`config.mk`:
```
export PLATFORM = asap7
export DESIGN_NAME = nvm_writer_flat
export DESIGN_NICKNAME = d
export VERILOG_FILES = /design/src/rtl/nvm_writer_if.sv /design/src/rtl/nvm_writer.sv /design/src/flat_wrapper.sv
export SDC_FILE = /design/constraint.sdc
export NUM_CORES = 1
export LEC_CHECK = 0
export BUFFER_PORTS_ARGS = -buffer_cell BUFx2_ASAP7_75t_R
export CORE_UTILIZATION = 45
export CORNER = TC
export CTS_CLUSTER_DIAMETER = 40
export DETAILED_ROUTE_END_ITERATION = 10
export MAX_ROUTING_LAYER = M5
export PLACE_DENSITY_LB_ADDON = 0.12
export SETUP_SLACK_MARGIN = 10.0
export SYNTH_ARGS = -nofsm -noshare
export SYNTH_HDL_FRONTEND = slang
export SYNTH_SLANG_ARGS = --single-unit
```
`constraint.sdc`:
```
# times in ps, capacitances in fF
create_clock -name clk -period 295 [get_ports clk]
set_clock_uncertainty 20 [all_clocks]
set_input_delay 14.75 -clock clk [delete_from_list [all_inputs] [get_ports clk]]
set_output_delay 14.75 -clock clk [all_outputs]
set_load 1 [all_outputs]
```
`src/rtl/nvm_writer_if.sv`:
```
// nvm_writer_if: byte-write request side and 16-bit memory side of nvm_writer.
// Revision: 1.0
`default_nettype none

interface nvm_writer_if #(
    parameter int WADDR_W = 12
);
    logic               wr_valid;
    logic               wr_ready;
    logic [15:0]        wr_addr;
    logic [7:0]         wr_data;
    logic               flush;
    logic               flush_done;
    logic               busy;
    logic [WADDR_W-1:0] mem_addr;
    logic               mem_rd;
    logic [15:0]        mem_rdata;
    logic               mem_we;
    logic [15:0]        mem_wdata;

    modport master (
        output wr_valid, wr_addr, wr_data, flush, mem_rdata,
        input  wr_ready, flush_done, busy, mem_addr, mem_rd, mem_we, mem_wdata
    );

    modport slave (
        input  wr_valid, wr_addr, wr_data, flush, mem_rdata,
        output wr_ready, flush_done, busy, mem_addr, mem_rd, mem_we, mem_wdata
    );
endinterface

`default_nettype wire

```
`src/rtl/nvm_writer.sv`:
```
// nvm_writer: byte writes merged into a one-word read-modify-write buffer over 16-bit NVM.
// Revision: 1.0
`default_nettype none

module nvm_writer #(
    parameter int WADDR_W = 12
) (
    input  wire logic   clk,
    input  wire logic   rst,
    nvm_writer_if.slave bus
);

    typedef enum logic [2:0] {
        S_IDLE  = 3'd0,
        S_WB    = 3'd1,
        S_FILL  = 3'd2,
        S_FWAIT = 3'd3,
        S_FWB   = 3'd4
    } state_t;

    state_t             r_state, w_state_nxt;
    logic               r_buf_valid, r_buf_dirty;
    logic [WADDR_W-1:0] r_buf_tag;
    logic [15:0]        r_buf_word;
    logic [WADDR_W-1:0] r_pend_tag;
    logic               r_pend_lane;
    logic [7:0]         r_pend_data;
    logic               r_flush_pend, r_flush_done;

    logic               w_flush_req, w_ready, w_accept, w_hit;
    logic [WADDR_W-1:0] w_wr_tag;
    logic               w_mem_rd, w_mem_we;
    logic [WADDR_W-1:0] w_mem_addr;
    logic [15:0]        w_mem_wdata;
    logic               w_unused_addr;

    function automatic logic [15:0] merge_byte(input logic [15:0] word, input logic lane,
                                               input logic [7:0] data);
        merge_byte = lane ? {data, word[7:0]} : {word[15:8], data};
    endfunction

    // Upper byte-address bits alias onto the same word.
    assign w_unused_addr = ^bus.wr_addr[15:WADDR_W+1];

    assign w_wr_tag    = bus.wr_addr[WADDR_W:1];
    assign w_flush_req = r_flush_pend | bus.flush;
    assign w_ready     = !rst && (r_state == S_IDLE) && !w_flush_req;
    assign w_accept    = bus.wr_valid && w_ready;
    assign w_hit       = r_buf_valid && (r_buf_tag == w_wr_tag);

    always_comb begin
        w_state_nxt = r_state;
        w_mem_rd    = 1'b0;
        w_mem_we    = 1'b0;
        w_mem_addr  = '0;
        w_mem_wdata = '0;
        case (r_state)
            S_IDLE: begin
                if (w_flush_req) begin
                    if (r_buf_dirty) w_state_nxt = S_FWB;
                end else if (w_accept && !w_hit) begin
                    w_state_nxt = r_buf_dirty ? S_WB : S_FILL;
                end
            end
            S_WB: begin
                w_mem_we    = 1'b1;
                w_mem_addr  = r_buf_tag;
                w_mem_wdata = r_buf_word;
                w_state_nxt = S_FILL;
            end
            S_FILL: begin
                w_mem_rd    = 1'b1;
                w_mem_addr  = r_pend_tag;
                w_state_nxt = S_FWAIT;
            end
            S_FWAIT: w_state_nxt = S_IDLE;
            S_FWB: begin
                w_mem_we    = 1'b1;
                w_mem_addr  = r_buf_tag;
                w_mem_wdata = r_buf_word;
                w_state_nxt = S_IDLE;
            end
            default: w_state_nxt = S_IDLE;
        endcase
    end

    always_ff @(posedge clk) begin
        if (rst) begin
            r_state      <= S_IDLE;
            r_buf_valid  <= 1'b0;
            r_buf_dirty  <= 1'b0;
            r_buf_tag    <= '0;
            r_buf_word   <= '0;
            r_pend_tag   <= '0;
            r_pend_lane  <= 1'b0;
            r_pend_data  <= '0;
            r_flush_pend <= 1'b0;
            r_flush_done <= 1'b0;
        end else begin
            r_state      <= w_state_nxt;
            r_flush_done <= 1'b0;
            case (r_state)
                S_IDLE: begin
                    if (w_flush_req) begin
                        // A clean buffer completes the flush without touching memory.
                        r_flush_pend <= r_buf_dirty;
                        r_flush_done <= !r_buf_dirty;
                    end else begin
                        r_flush_pend <= 1'b0;
                        if (w_accept) begin
                            if (w_hit) begin
                                r_buf_word  <= merge_byte(r_buf_word, bus.wr_addr[0], bus.wr_data);
                                r_buf_dirty <= 1'b1;
                            end else begin
                                r_pend_tag  <= w_wr_tag;
                                r_pend_lane <= bus.wr_addr[0];
                                r_pend_data <= bus.wr_data;
                            end
                        end
                    end
                end
                S_FWAIT: begin
                    r_buf_word   <= merge_byte(bus.mem_rdata, r_pend_lane, r_pend_data);
                    r_buf_tag    <= r_pend_tag;
                    r_buf_valid  <= 1'b1;
                    r_buf_dirty  <= 1'b1;
                    r_flush_pend <= r_flush_pend | bus.flush;
                end
                S_FWB: begin
                    // A flush arriving during the write-back is a new request.
                    r_buf_dirty  <= 1'b0;
                    r_flush_done <= 1'b1;
                    r_flush_pend <= bus.flush;
                end
                default: r_flush_pend <= r_flush_pend | bus.flush;
            endcase
        end
    end

    assign bus.wr_ready   = w_ready;
    assign bus.busy       = !rst && ((r_state != S_IDLE) || r_flush_pend);
    assign bus.flush_done = !rst && r_flush_done;
    assign bus.mem_rd     = !rst && w_mem_rd;
    assign bus.mem_we     = !rst && w_mem_we;
    assign bus.mem_addr   = rst ? '0 : w_mem_addr;
    assign bus.mem_wdata  = rst ? '0 : w_mem_wdata;

endmodule

`default_nettype wire

```
`src/flat_wrapper.sv`:
```
// flat-port wrapper written by rule: the top's interface ports become plain ports
module nvm_writer_flat 
#(
    parameter int WADDR_W = 12
)
  (clk, rst, bus_wr_valid, bus_wr_addr, bus_wr_data, bus_flush, bus_mem_rdata, bus_wr_ready, bus_flush_done, bus_busy, bus_mem_addr, bus_mem_rd, bus_mem_we, bus_mem_wdata);
  nvm_writer_if #(.WADDR_W(WADDR_W)) bus_i ();
  input  wire logic clk;
  input  wire logic rst;
  input wire logic [$bits(bus_i.wr_valid)-1:0] bus_wr_valid;
  input wire logic [$bits(bus_i.wr_addr)-1:0] bus_wr_addr;
  input wire logic [$bits(bus_i.wr_data)-1:0] bus_wr_data;
  input wire logic [$bits(bus_i.flush)-1:0] bus_flush;
  input wire logic [$bits(bus_i.mem_rdata)-1:0] bus_mem_rdata;
  output wire logic [$bits(bus_i.wr_ready)-1:0] bus_wr_ready;
  output wire logic [$bits(bus_i.flush_done)-1:0] bus_flush_done;
  output wire logic [$bits(bus_i.busy)-1:0] bus_busy;
  output wire logic [$bits(bus_i.mem_addr)-1:0] bus_mem_addr;
  output wire logic [$bits(bus_i.mem_rd)-1:0] bus_mem_rd;
  output wire logic [$bits(bus_i.mem_we)-1:0] bus_mem_we;
  output wire logic [$bits(bus_i.mem_wdata)-1:0] bus_mem_wdata;
  assign bus_i.wr_valid = bus_wr_valid;
  assign bus_i.wr_addr = bus_wr_addr;
  assign bus_i.wr_data = bus_wr_data;
  assign bus_i.flush = bus_flush;
  assign bus_i.mem_rdata = bus_mem_rdata;
  assign bus_wr_ready = bus_i.wr_ready;
  assign bus_flush_done = bus_i.flush_done;
  assign bus_busy = bus_i.busy;
  assign bus_mem_addr = bus_i.mem_addr;
  assign bus_mem_rd = bus_i.mem_rd;
  assign bus_mem_we = bus_i.mem_we;
  assign bus_mem_wdata = bus_i.mem_wdata;
  nvm_writer #(.WADDR_W(WADDR_W)) u_core (.clk(clk), .rst(rst), .bus(bus_i));
endmodule
```
==> flow_summary.ini, run 1 <==
[sta]
slew_headroom = 0.632
hold-worst-slack_ps = 1.72
rsz0062_at_grt = yes
timing_max_transition_violations_final = 0
setup_total_negative_slack_ps = -1076
worst_slack_ps = -33.3
post-route-period-util = 1.11
report.final.setup_viol = 59
timing.final.crit_period_ps = 328
fmax_ghz = 3.05
worstMarginPinSlew_ps = 118
report.final.hold_viol_count = 0

[clocking]
htree_levels = 2
max-clock-path-buffers = 2
clock_latency_ps = 61
numCtsBuffers = 5
clkTransAtPathRegs_ps = 32
cts_tree = done
clock-root-buffer = BUFx4_ASAP7_75t_R
cts_sinks = 56

[synthesis]
synth.cell_area_um2 = 56.3
number_of_distinct_standard_cells_referenced_by_the_synthesized_netlist = 34
synth-warning-count = 1
synth_top_cell_area_share = 0.290
synth.largest_area_cell = DFFHQNx1_ASAP7_75t_R
ys_async_sr_fraction = 0
synth.avg_cell_area_um2 = 0.126
syn_nets = 492
postSynth.topFlopCell = DFFHQNx1_ASAP7_75t_R
synth-seq-cells = 56
seq_area_frac_synth = 0.290
synth.area.top_cells = DFFHQNx1_ASAP7_75t_R 29%, OA211x2_ASAP7_75t_R 9.1%, NOR2x1_ASAP7_75t_R 8.5%
synthCells = 448

[floorplan]
core.rowCount = 41
dieWidth_um = 13.2
num_io_pins = 77
die_area_um2 = 174
fp.coreArea_um2 = 123
starting_utilization_of_the_core_area = 0.457
vert_die_dim_um = 13.2

[pwr]
p_leak_nw = 81.5
cell_internal_pwr_mw = 0.379
share_comb_of_total_power = 0.173
peakVddDrop_v = 0.00444
power_density_nw_per_um2 = 6790
power.sequential.fraction = 0.468
switchingPower_mw = 0.119
power_switching_share = 0.239
power_frac_clock = 0.359

[cells_and_area]
layout_common_cells = 83 x BUFx2_ASAP7_75t_R, 59 x BUFx3_ASAP7_75t_R, 55 x DFFHQNx1_ASAP7_75t_R, 53 x NOR2x1_ASAP7_75t_R, 44 x OA211x2_ASAP7_75t_R
finalCoreUtilization = 0.596
nNetsFinal = 634
num_antenna_cells = 0
finalInstanceArea_um2 = 73.4
area_delta_synth_final_pct = 30.4
final_common_cell = BUFx2_ASAP7_75t_R
layout-drive-gt1-share = 0.558

[global_route]
grt_overflow = 0
grt_util_all_layers = 0.126
grt_pass1_wl_um = 2200
first_global_vias = 4448
maximum_number_of_pins_on_one_net_before_global_route_repair = 54

[place]
dpl_cell_area_um2 = 64.9
place_congestion = 0.655
hpwl_um = 960
io_buffer_count = 73
placement.setup.worst_slack_ps = -2.85

[min_path]
worstHoldPathCells = 4
hold_path_startpoint = bus_wr_addr[2]
hold_end = u_core.r_pend_tag[1]
worst_hold_path_type = primary input to register

[worst_setup_path]
worst-r2r-setup-slack_ps = -13
worst_ep_required_time_ps = 260
endpoint_kind = output pin
crit_arrival_ps = 294
critPathMaxFanout = 5
timing.rr.start = u_core.r_state[0]
reg2regPathDepth = 8
rr_endpoint = u_core.r_pend_data[7]
worst-setup-path-type = register to output pin
start_kind = register

[drt]
drt_drc_violations_left = 0
routed_wirelength_um = 1400
avgViaCountPerCell = 6.99
routed-via-count = 4703
drt_iter0_markers = 60
detail_route.wl_per_cell_um = 2.08
drt-pass1-iter-count = 4
route.antenna.remaining_nets = 0

[run_status]
outcome = complete, but fails checks
violated_checks = setup timing

[flow_run]
max_cap_viol_count = 0
[final cells by class]
cell class / instances / area [um2]
well taps: 82 / 2.39
repair buffers: 171 / 16.0
inverters: 37 / 1.66
clock buffers: 8 / 1.50
multi-input cells: 319 / 35.5
fillers: 675 / 49.7
flip-flops and latches: 56 / 16.3
[sequential cells by signal, indices dropped and copies added (netlist names)]
register,cells
u_core.r_buf_tag,12
u_core.r_buf_word,16
u_core.r_pend_tag,12
u_core.r_buf_valid,1
u_core.r_flush_pend,1
u_core.r_state,3
u_core.r_buf_dirty,1
u_core.r_pend_data,8
u_core.r_pend_lane,1
u_core.r_flush_done,1
[what timing repair did]
item,4_1_cts,5_1_grt
resized for setup,67,5
setup buffers,13,3
pin swaps,33,4
cloned,9,0
endpoints found under the hold margin,34,0
endpoints found under the setup margin,69,71
hold buffers,35,0
[worst max path at each step]
stage	startpoint	end	slack (ps)	cells past startpoint
final	u_core.r_state[2]	bus_mem_addr[0]	-33	6
after global routing	u_core.r_state[2]	bus_mem_addr[3]	-42	6
after CTS	u_core.r_state[2]	bus_mem_addr[3]	-34	6
after detailed placement	u_core.r_buf_tag[4]	u_core.r_buf_word[15]	-3	7
after global placement	u_core.r_buf_tag[4]	u_core.r_buf_word[15]	-3	7
after floorplan	u_core.r_buf_tag[4]	u_core.r_pend_lane	4	7
[per-stage QoR]
stage          power (mW)  cells
4_1_cts             0.500    671
6_report            0.498    673
3_5_place_dp        0.316    606
2_1_floorplan       0.295    448
3_3_place_gp        0.316    606
5_1_grt             0.510    673
[Yosys cell counts, types with 6 or more instances]
cell,instances
AND2x2_ASAP7_75t_R,35
AO211x2_ASAP7_75t_R,16
AO22x1_ASAP7_75t_R,7
AO32x1_ASAP7_75t_R,16
AOI21x1_ASAP7_75t_R,26
BUFx2_ASAP7_75t_R,23
BUFx6f_ASAP7_75t_R,8
DFFHQNx1_ASAP7_75t_R,56
INVx1_ASAP7_75t_R,37
NAND2x1_ASAP7_75t_R,30
NOR2x1_ASAP7_75t_R,55
OA211x2_ASAP7_75t_R,44
OA21x2_ASAP7_75t_R,24
OAI22x1_ASAP7_75t_R,6
OR3x1_ASAP7_75t_R,29
[layer usage]
layer / vias up / routed length (um) / global-route usage
M6: 0 / 0 / -
M3: 269 / 666 / 0.194
M7: - / 0 / -
M2: 2516 / 583 / 0.232
M5: 0 / 43 / 0.0237
M4: 61 / 108 / 0.0219
M1: 1857 / - / -
[critical path, stage by stage (launching register included)]
cell and delay (ps):
DFFHQNx1_ASAP7_75t_R 63, BUFx6f_ASAP7_75t_R 21, XNOR2x2_ASAP7_75t_R 33, OR3x2_ASAP7_75t_R 47
BUFx6f_ASAP7_75t_R 30, OAI22x1_ASAP7_75t_R 15, BUFx3_ASAP7_75t_R 20
[power by group through the flow]
| stage | Combinational, mW | Clock [mW] | Sequential (mW) |
|---|---|---|---|
| after floorplan | 0.0518 | 0 | 0.243 |
| after global placement | 0.0723 | 0 | 0.244 |
| after detailed placement | 0.0726 | 0 | 0.244 |
| after CTS | 0.0853 | 0.182 | 0.233 |
| after global routing | 0.0898 | 0.187 | 0.234 |
| final | 0.0862 | 0.179 | 0.233 |
[kinds of logic (layout without fill, tap and decap cells)]
group,Yosys count,count (layout),synth area share
XOR/XNOR,6,6,0.0171
AO/OA/AOI/OAI,146,146,0.338
AND/OR/NAND/NOR,165,167,0.264
buffers and inverters,75,216,0.0909
flip-flops,56,56,0.290
No activity file was read; power rests on OpenSTA's default activity.
==> run 2: changes to the inputs <==
Settings changed: RECOVER_POWER set to 50.
==> flow_summary.ini, run 2 (synthesis gave the netlist of run 1 again) <==
[run_status]
outcome = complete, but fails checks
violated_checks = setup timing

[cells_and_area]
num_antenna_cells = 0
area_delta_synth_final_pct = 30.1
non_filler_cells_in_the_finished_layout = 673
layout-drive-gt1-share = 0.558
finalCoreUtilization = 0.595
biggestRegsByFlops = u_core.r_buf_word (16), u_core.r_buf_tag (12), u_core.r_pend_tag (12)
layout_common_cells = 86 x BUFx2_ASAP7_75t_R, 58 x BUFx3_ASAP7_75t_R, 55 x DFFHQNx1_ASAP7_75t_R, 53 x NOR2x1_ASAP7_75t_R, 44 x OA211x2_ASAP7_75t_R
nNetsFinal = 634
regMostFlops = u_core.r_buf_word
final_common_cell = BUFx2_ASAP7_75t_R
largest_reg_flops = 16

[floorplan]
fp.coreArea_um2 = 123
die_area_um2 = 174
core.rowCount = 41
vert_die_dim_um = 13.2
num_io_pins = 77
dieWidth_um = 13.2
starting_utilization_of_the_core_area = 0.457

[worst_setup_path]
start_kind = register
worst_ep_required_time_ps = 260
reg2regPathDepth = 8
timing.rr.start = u_core.r_state[0]
crit_chain = BUFx6f -> XNOR2x2 -> OR3x2 -> BUFx6f -> OAI22x1 -> BUFx3
worst_path_dominant_cell_family = buffers and inverters
worst-setup-path-type = register to output pin
endpoint_kind = output pin
worstPathBufferInverterCount = 3
most_repeated_library_cell_on_the_critical_path = BUFx6f_ASAP7_75t_R
worst_setup_startpoint = u_core.r_state[2]
worst-r2r-setup-slack_ps = -12
critPathMaxFanout = 5
critical_path.max_stage_delay_ps = 63
rr_endpoint = u_core.r_pend_data[7]
crit_arrival_ps = 293
crit_path_end = bus_mem_addr[0]
critical_path_cell_count = 6
slowest_stage = DFFHQNx1_ASAP7_75t_R

[global_route]
grt_overflow = 0
gr-usage-m4 = 0.0219
maximum_number_of_pins_on_one_net_before_global_route_repair = 54
globalRoutem2Util = 0.232
first_global_vias = 4448
grt_util_m3 = 0.194
grt_util_all_layers = 0.126
grt_busiest_layer = M2
grt_pass1_wl_um = 2200

[sta]
timing.final.crit_period_ps = 328
timing_max_transition_violations_final = 0
report.final.hold_viol_count = 0
worstMarginPinSlew_ps = 118
worst_slack_ps = -32.9
report.final.setup_viol = 62
fmax_ghz = 3.05
hold-worst-slack_ps = 1.62
slew_headroom = 0.631
post-route-period-util = 1.11
rsz0062_at_grt = yes
setup_total_negative_slack_ps = -1099

[drt]
detail_route.wl_per_cell_um = 2.08
avgViaCountPerCell = 6.97
route.antenna.remaining_nets = 0
m4_wire_len_um = 108
drt_drc_violations_left = 0
drt-pass1-iter-count = 4
dr_wl_m3_um = 664
routed-via-count = 4693
routed_wirelength_um = 1400
m2_length_um = 582
drt_iter0_markers = 64

[clocking]
cts_tree = done
numCtsBuffers = 5
htree_levels = 2
clkTransAtPathRegs_ps = 32
clock-root-buffer = BUFx4_ASAP7_75t_R
clock_latency_ps = 61
cts_sinks = 56
max-clock-path-buffers = 2

[place]
placement.setup.worst_slack_ps = -2.85
hpwl_um = 960
place_congestion = 0.655
cell_count_post_placement = 606
io_buffer_count = 73

[pwr]
p_leak_nw = 80.9
power_density_nw_per_um2 = 6800
peakVddDrop_v = 0.00444

[min_path]
worst_hold_path_type = primary input to register

[flow_run]
max_cap_viol_count = 0
-- run 2: worst min path at each step --
stage,start,endpoint,slack [ps],cells past startpoint
6_report,bus_wr_addr[2],u_core.r_pend_tag[1],2,4
3_3_place_gp,bus_wr_addr[6],u_core.r_pend_tag[5],23,2
2_1_floorplan,bus_wr_addr[6],u_core.r_pend_tag[5],3,1
3_5_place_dp,bus_wr_addr[6],u_core.r_pend_tag[5],24,2
4_1_cts,bus_wr_addr[2],u_core.r_pend_tag[1],0.5,4
5_1_grt,bus_wr_addr[2],u_core.r_pend_tag[1],0.3,4
-- run 2: cell type report --
class	count	area [um2]
tap	82	2.39
clock buffer	8	1.50
inverter	37	1.66
multi-input combinational	319	35.5
timing repair buffer	171	15.9
sequential	56	16.3
fill	677	49.9
-- run 2: tightest hold or removal path, stage by stage --
cell                 delay, ps
BUFx2_ASAP7_75t_R           13
BUFx2_ASAP7_75t_R           18
OR3x1_ASAP7_75t_R           15
OA211x2_ASAP7_75t_R         22
-- run 2: power by group --
part / internal (mW) / leakage, nW / switching, mW
Combinational: 0.0446 / 66.4 / 0.0415
Clock: 0.104 / 2.17 / 0.0743
Sequential: 0.230 / 12.4 / 0.00306
Total: 0.379 / 80.9 / 0.119
-- run 2: per-stage QoR --
step / cell area [um2] / power, mW
after CTS: 72.9 / 0.500
after detailed placement: 64.9 / 0.316
after global placement: 64.9 / 0.316
final: 73.3 / 0.498
after global routing: 73.3 / 0.510
after floorplan: 56.7 / 0.295
-- run 2: what timing repair did --
| item | CTS | global route |
|---|---|---|
| cloned | 9 | 0 |
| setup endpoints to repair | 69 | 71 |
| pin swaps | 33 | 4 |
| setup buffers | 13 | 3 |
| gates resized for setup | 67 | 5 |
| hold buffers | 35 | 0 |
| endpoints found under the hold margin | 34 | 0 |
-- run 2: layer usage --
metal,share of wire,vias up
M7,0,-
M6,0,0
M1,-,1857
M4,0.077,60
M3,0.47,262
M5,0.031,0
M2,0.42,2514
==> run 3: changes to the inputs <==
Settings changed: MAX_ROUTING_LAYER M5 to unset.
==> flow_summary.ini, run 3 (synthesis gave the netlist of run 1 again) <==
[run_status]
outcome = complete, but fails checks
violated_checks = setup timing

[sta]
slew_headroom = 0.612
timing_max_transition_violations_final = 0
report.final.setup_viol = 66
report.final.hold_viol_count = 0
worst_slack_ps = -32.9
fmax_ghz = 3.05
setup_total_negative_slack_ps = -1217
post-route-period-util = 1.11
worstMarginPinSlew_ps = 124
timing.final.crit_period_ps = 328
rsz0062_at_grt = yes

[clocking]
clkTransAtPathRegs_ps = 31
clock-root-buffer = BUFx4_ASAP7_75t_R
cts_tree = done
clock_latency_ps = 60
numCtsBuffers = 5
max-clock-path-buffers = 2
cts_sinks = 56
htree_levels = 2

[cells_and_area]
layout-drive-gt1-share = 0.565
finalCoreUtilization = 0.585
multi_input_area_um2 = 35.7
largest_reg_flops = 16
biggestRegsByFlops = u_core.r_buf_word (16), u_core.r_buf_tag (12), u_core.r_pend_tag (12)
fillerInstances = 697
layout_common_cells = 82 x BUFx2_ASAP7_75t_R, 63 x BUFx3_ASAP7_75t_R, 55 x DFFHQNx1_ASAP7_75t_R, 52 x NOR2x1_ASAP7_75t_R, 44 x OA211x2_ASAP7_75t_R
finalInstanceArea_um2 = 72.1
num_antenna_cells = 0
nNetsFinal = 632
area_delta_synth_final_pct = 28.0
regMostFlops = u_core.r_buf_word
final_common_cell = BUFx2_ASAP7_75t_R
regArea_um2 = 16.3

[place]
place_congestion = 0.593
placement.setup.worst_slack_ps = -3.70
dpl_cell_area_um2 = 64.9
io_buffer_count = 73
hpwl_um = 952

[worst_setup_path]
slowest_stage = DFFHQNx1_ASAP7_75t_R
worst_ep_required_time_ps = 260
worstPathBufferInverterCount = 3
crit_chain = BUFx6f -> XNOR2x2 -> OR3x2 -> BUFx3 -> NOR2x1 -> BUFx2
crit_arrival_ps = 293
endpoint_kind = output pin
critical_path.max_stage_delay_ps = 63
worst_path_dominant_cell_family = buffers and inverters
worst-setup-path-type = register to output pin
start_kind = register
critPathMaxFanout = 5

[floorplan]
die_area_um2 = 174
starting_utilization_of_the_core_area = 0.457
dieWidth_um = 13.2
core.rowCount = 41
fp.coreArea_um2 = 123
vert_die_dim_um = 13.2
num_io_pins = 77

[drt]
route.antenna.remaining_nets = 0
routed-via-count = 4646
avgViaCountPerCell = 6.93
drt_iter0_markers = 72
drt-pass1-iter-count = 3
routed_wirelength_um = 1380
detail_route.wl_per_cell_um = 2.06
drt_drc_violations_left = 0

[min_path]
worst_hold_path_type = primary input to register

[global_route]
grt_util_all_layers = 0.0955
first_global_vias = 4417
maximum_number_of_pins_on_one_net_before_global_route_repair = 54
grt_overflow = 0
grt_pass1_wl_um = 2180

[pwr]
peakVddDrop_v = 0.00350
p_leak_nw = 78.2
power_density_nw_per_um2 = 5880

[flow_run]
max_cap_viol_count = 0
## run 3: per-layer routing
| layer | global-route usage | wire length, um |
|---|---|---|
| M7 | 0 | 0 |
| M6 | 0 | 0 |
| M5 | 0.0288 | 55 |
| M4 | 0.0219 | 114 |
| M3 | 0.183 | 641 |
| M2 | 0.233 | 569 |
## run 3: worst paths after layout
check | cells after the start | to | slack, ps | startpoint
worst max-delay path | 6 | bus_mem_wdata[8] | -33 | u_core.r_state[2]
worst min-delay path | 4 | u_core.r_pend_tag[2] | 3 | bus_wr_addr[3]
worst max register to register | 8 | u_core.r_buf_word[1] | -17 | u_core.r_state[0]
worst min register to register | 1 | u_core.r_buf_valid | 37 | u_core.r_buf_valid
## run 3: report_power, final
| group | internal, mW | switching (mW) |
|---|---|---|
| registers | 0.230 | 0.00308 |
| clock network | 0.0340 | 0.0701 |
| logic | 0.0445 | 0.0415 |
| total | 0.309 | 0.115 |
## run 3: final cells by class
| class | count | share of cell area |
|---|---|---|
| inverter | 37 | 0.0231 |
| clock buffer | 5 | 0.00708 |
| multi-input combinational | 319 | 0.495 |
| tap | 82 | 0.0332 |
| clock inverter | 2 | 0.00202 |
| sequential | 56 | 0.227 |
| timing repair buffer | 169 | 0.212 |
## run 3: tightest hold or removal path, delay by kind of cell
family	cells	cell delay, ps
AND/OR/NAND/NOR	1	15
buffers and inverters	2	32
AO/OA/AOI/OAI	1	21
## run 3: through the flow
step / hold WS (ps) / total power, mW / cells
finish: 2.62 / 0.424 / 670
global route: 1.61 / 0.435 / 670
CTS: 0.0767 / 0.425 / 666
detailed placement: 23.7 / 0.316 / 606
global placement: 23.3 / 0.316 / 606
floorplan: 2.95 / 0.295 / 448
## run 3: what timing repair did
| action | in CTS | in global routing |
|---|---|---|
| gates cloned | 8 | 1 |
| setup buffers | 11 | 2 |
| hold buffers | 34 | 1 |
| hold endpoints to repair | 32 | 1 |
| gates resized for setup | 61 | 12 |
| endpoints found under the setup margin | 69 | 77 |
| pin swaps | 31 | 5 |
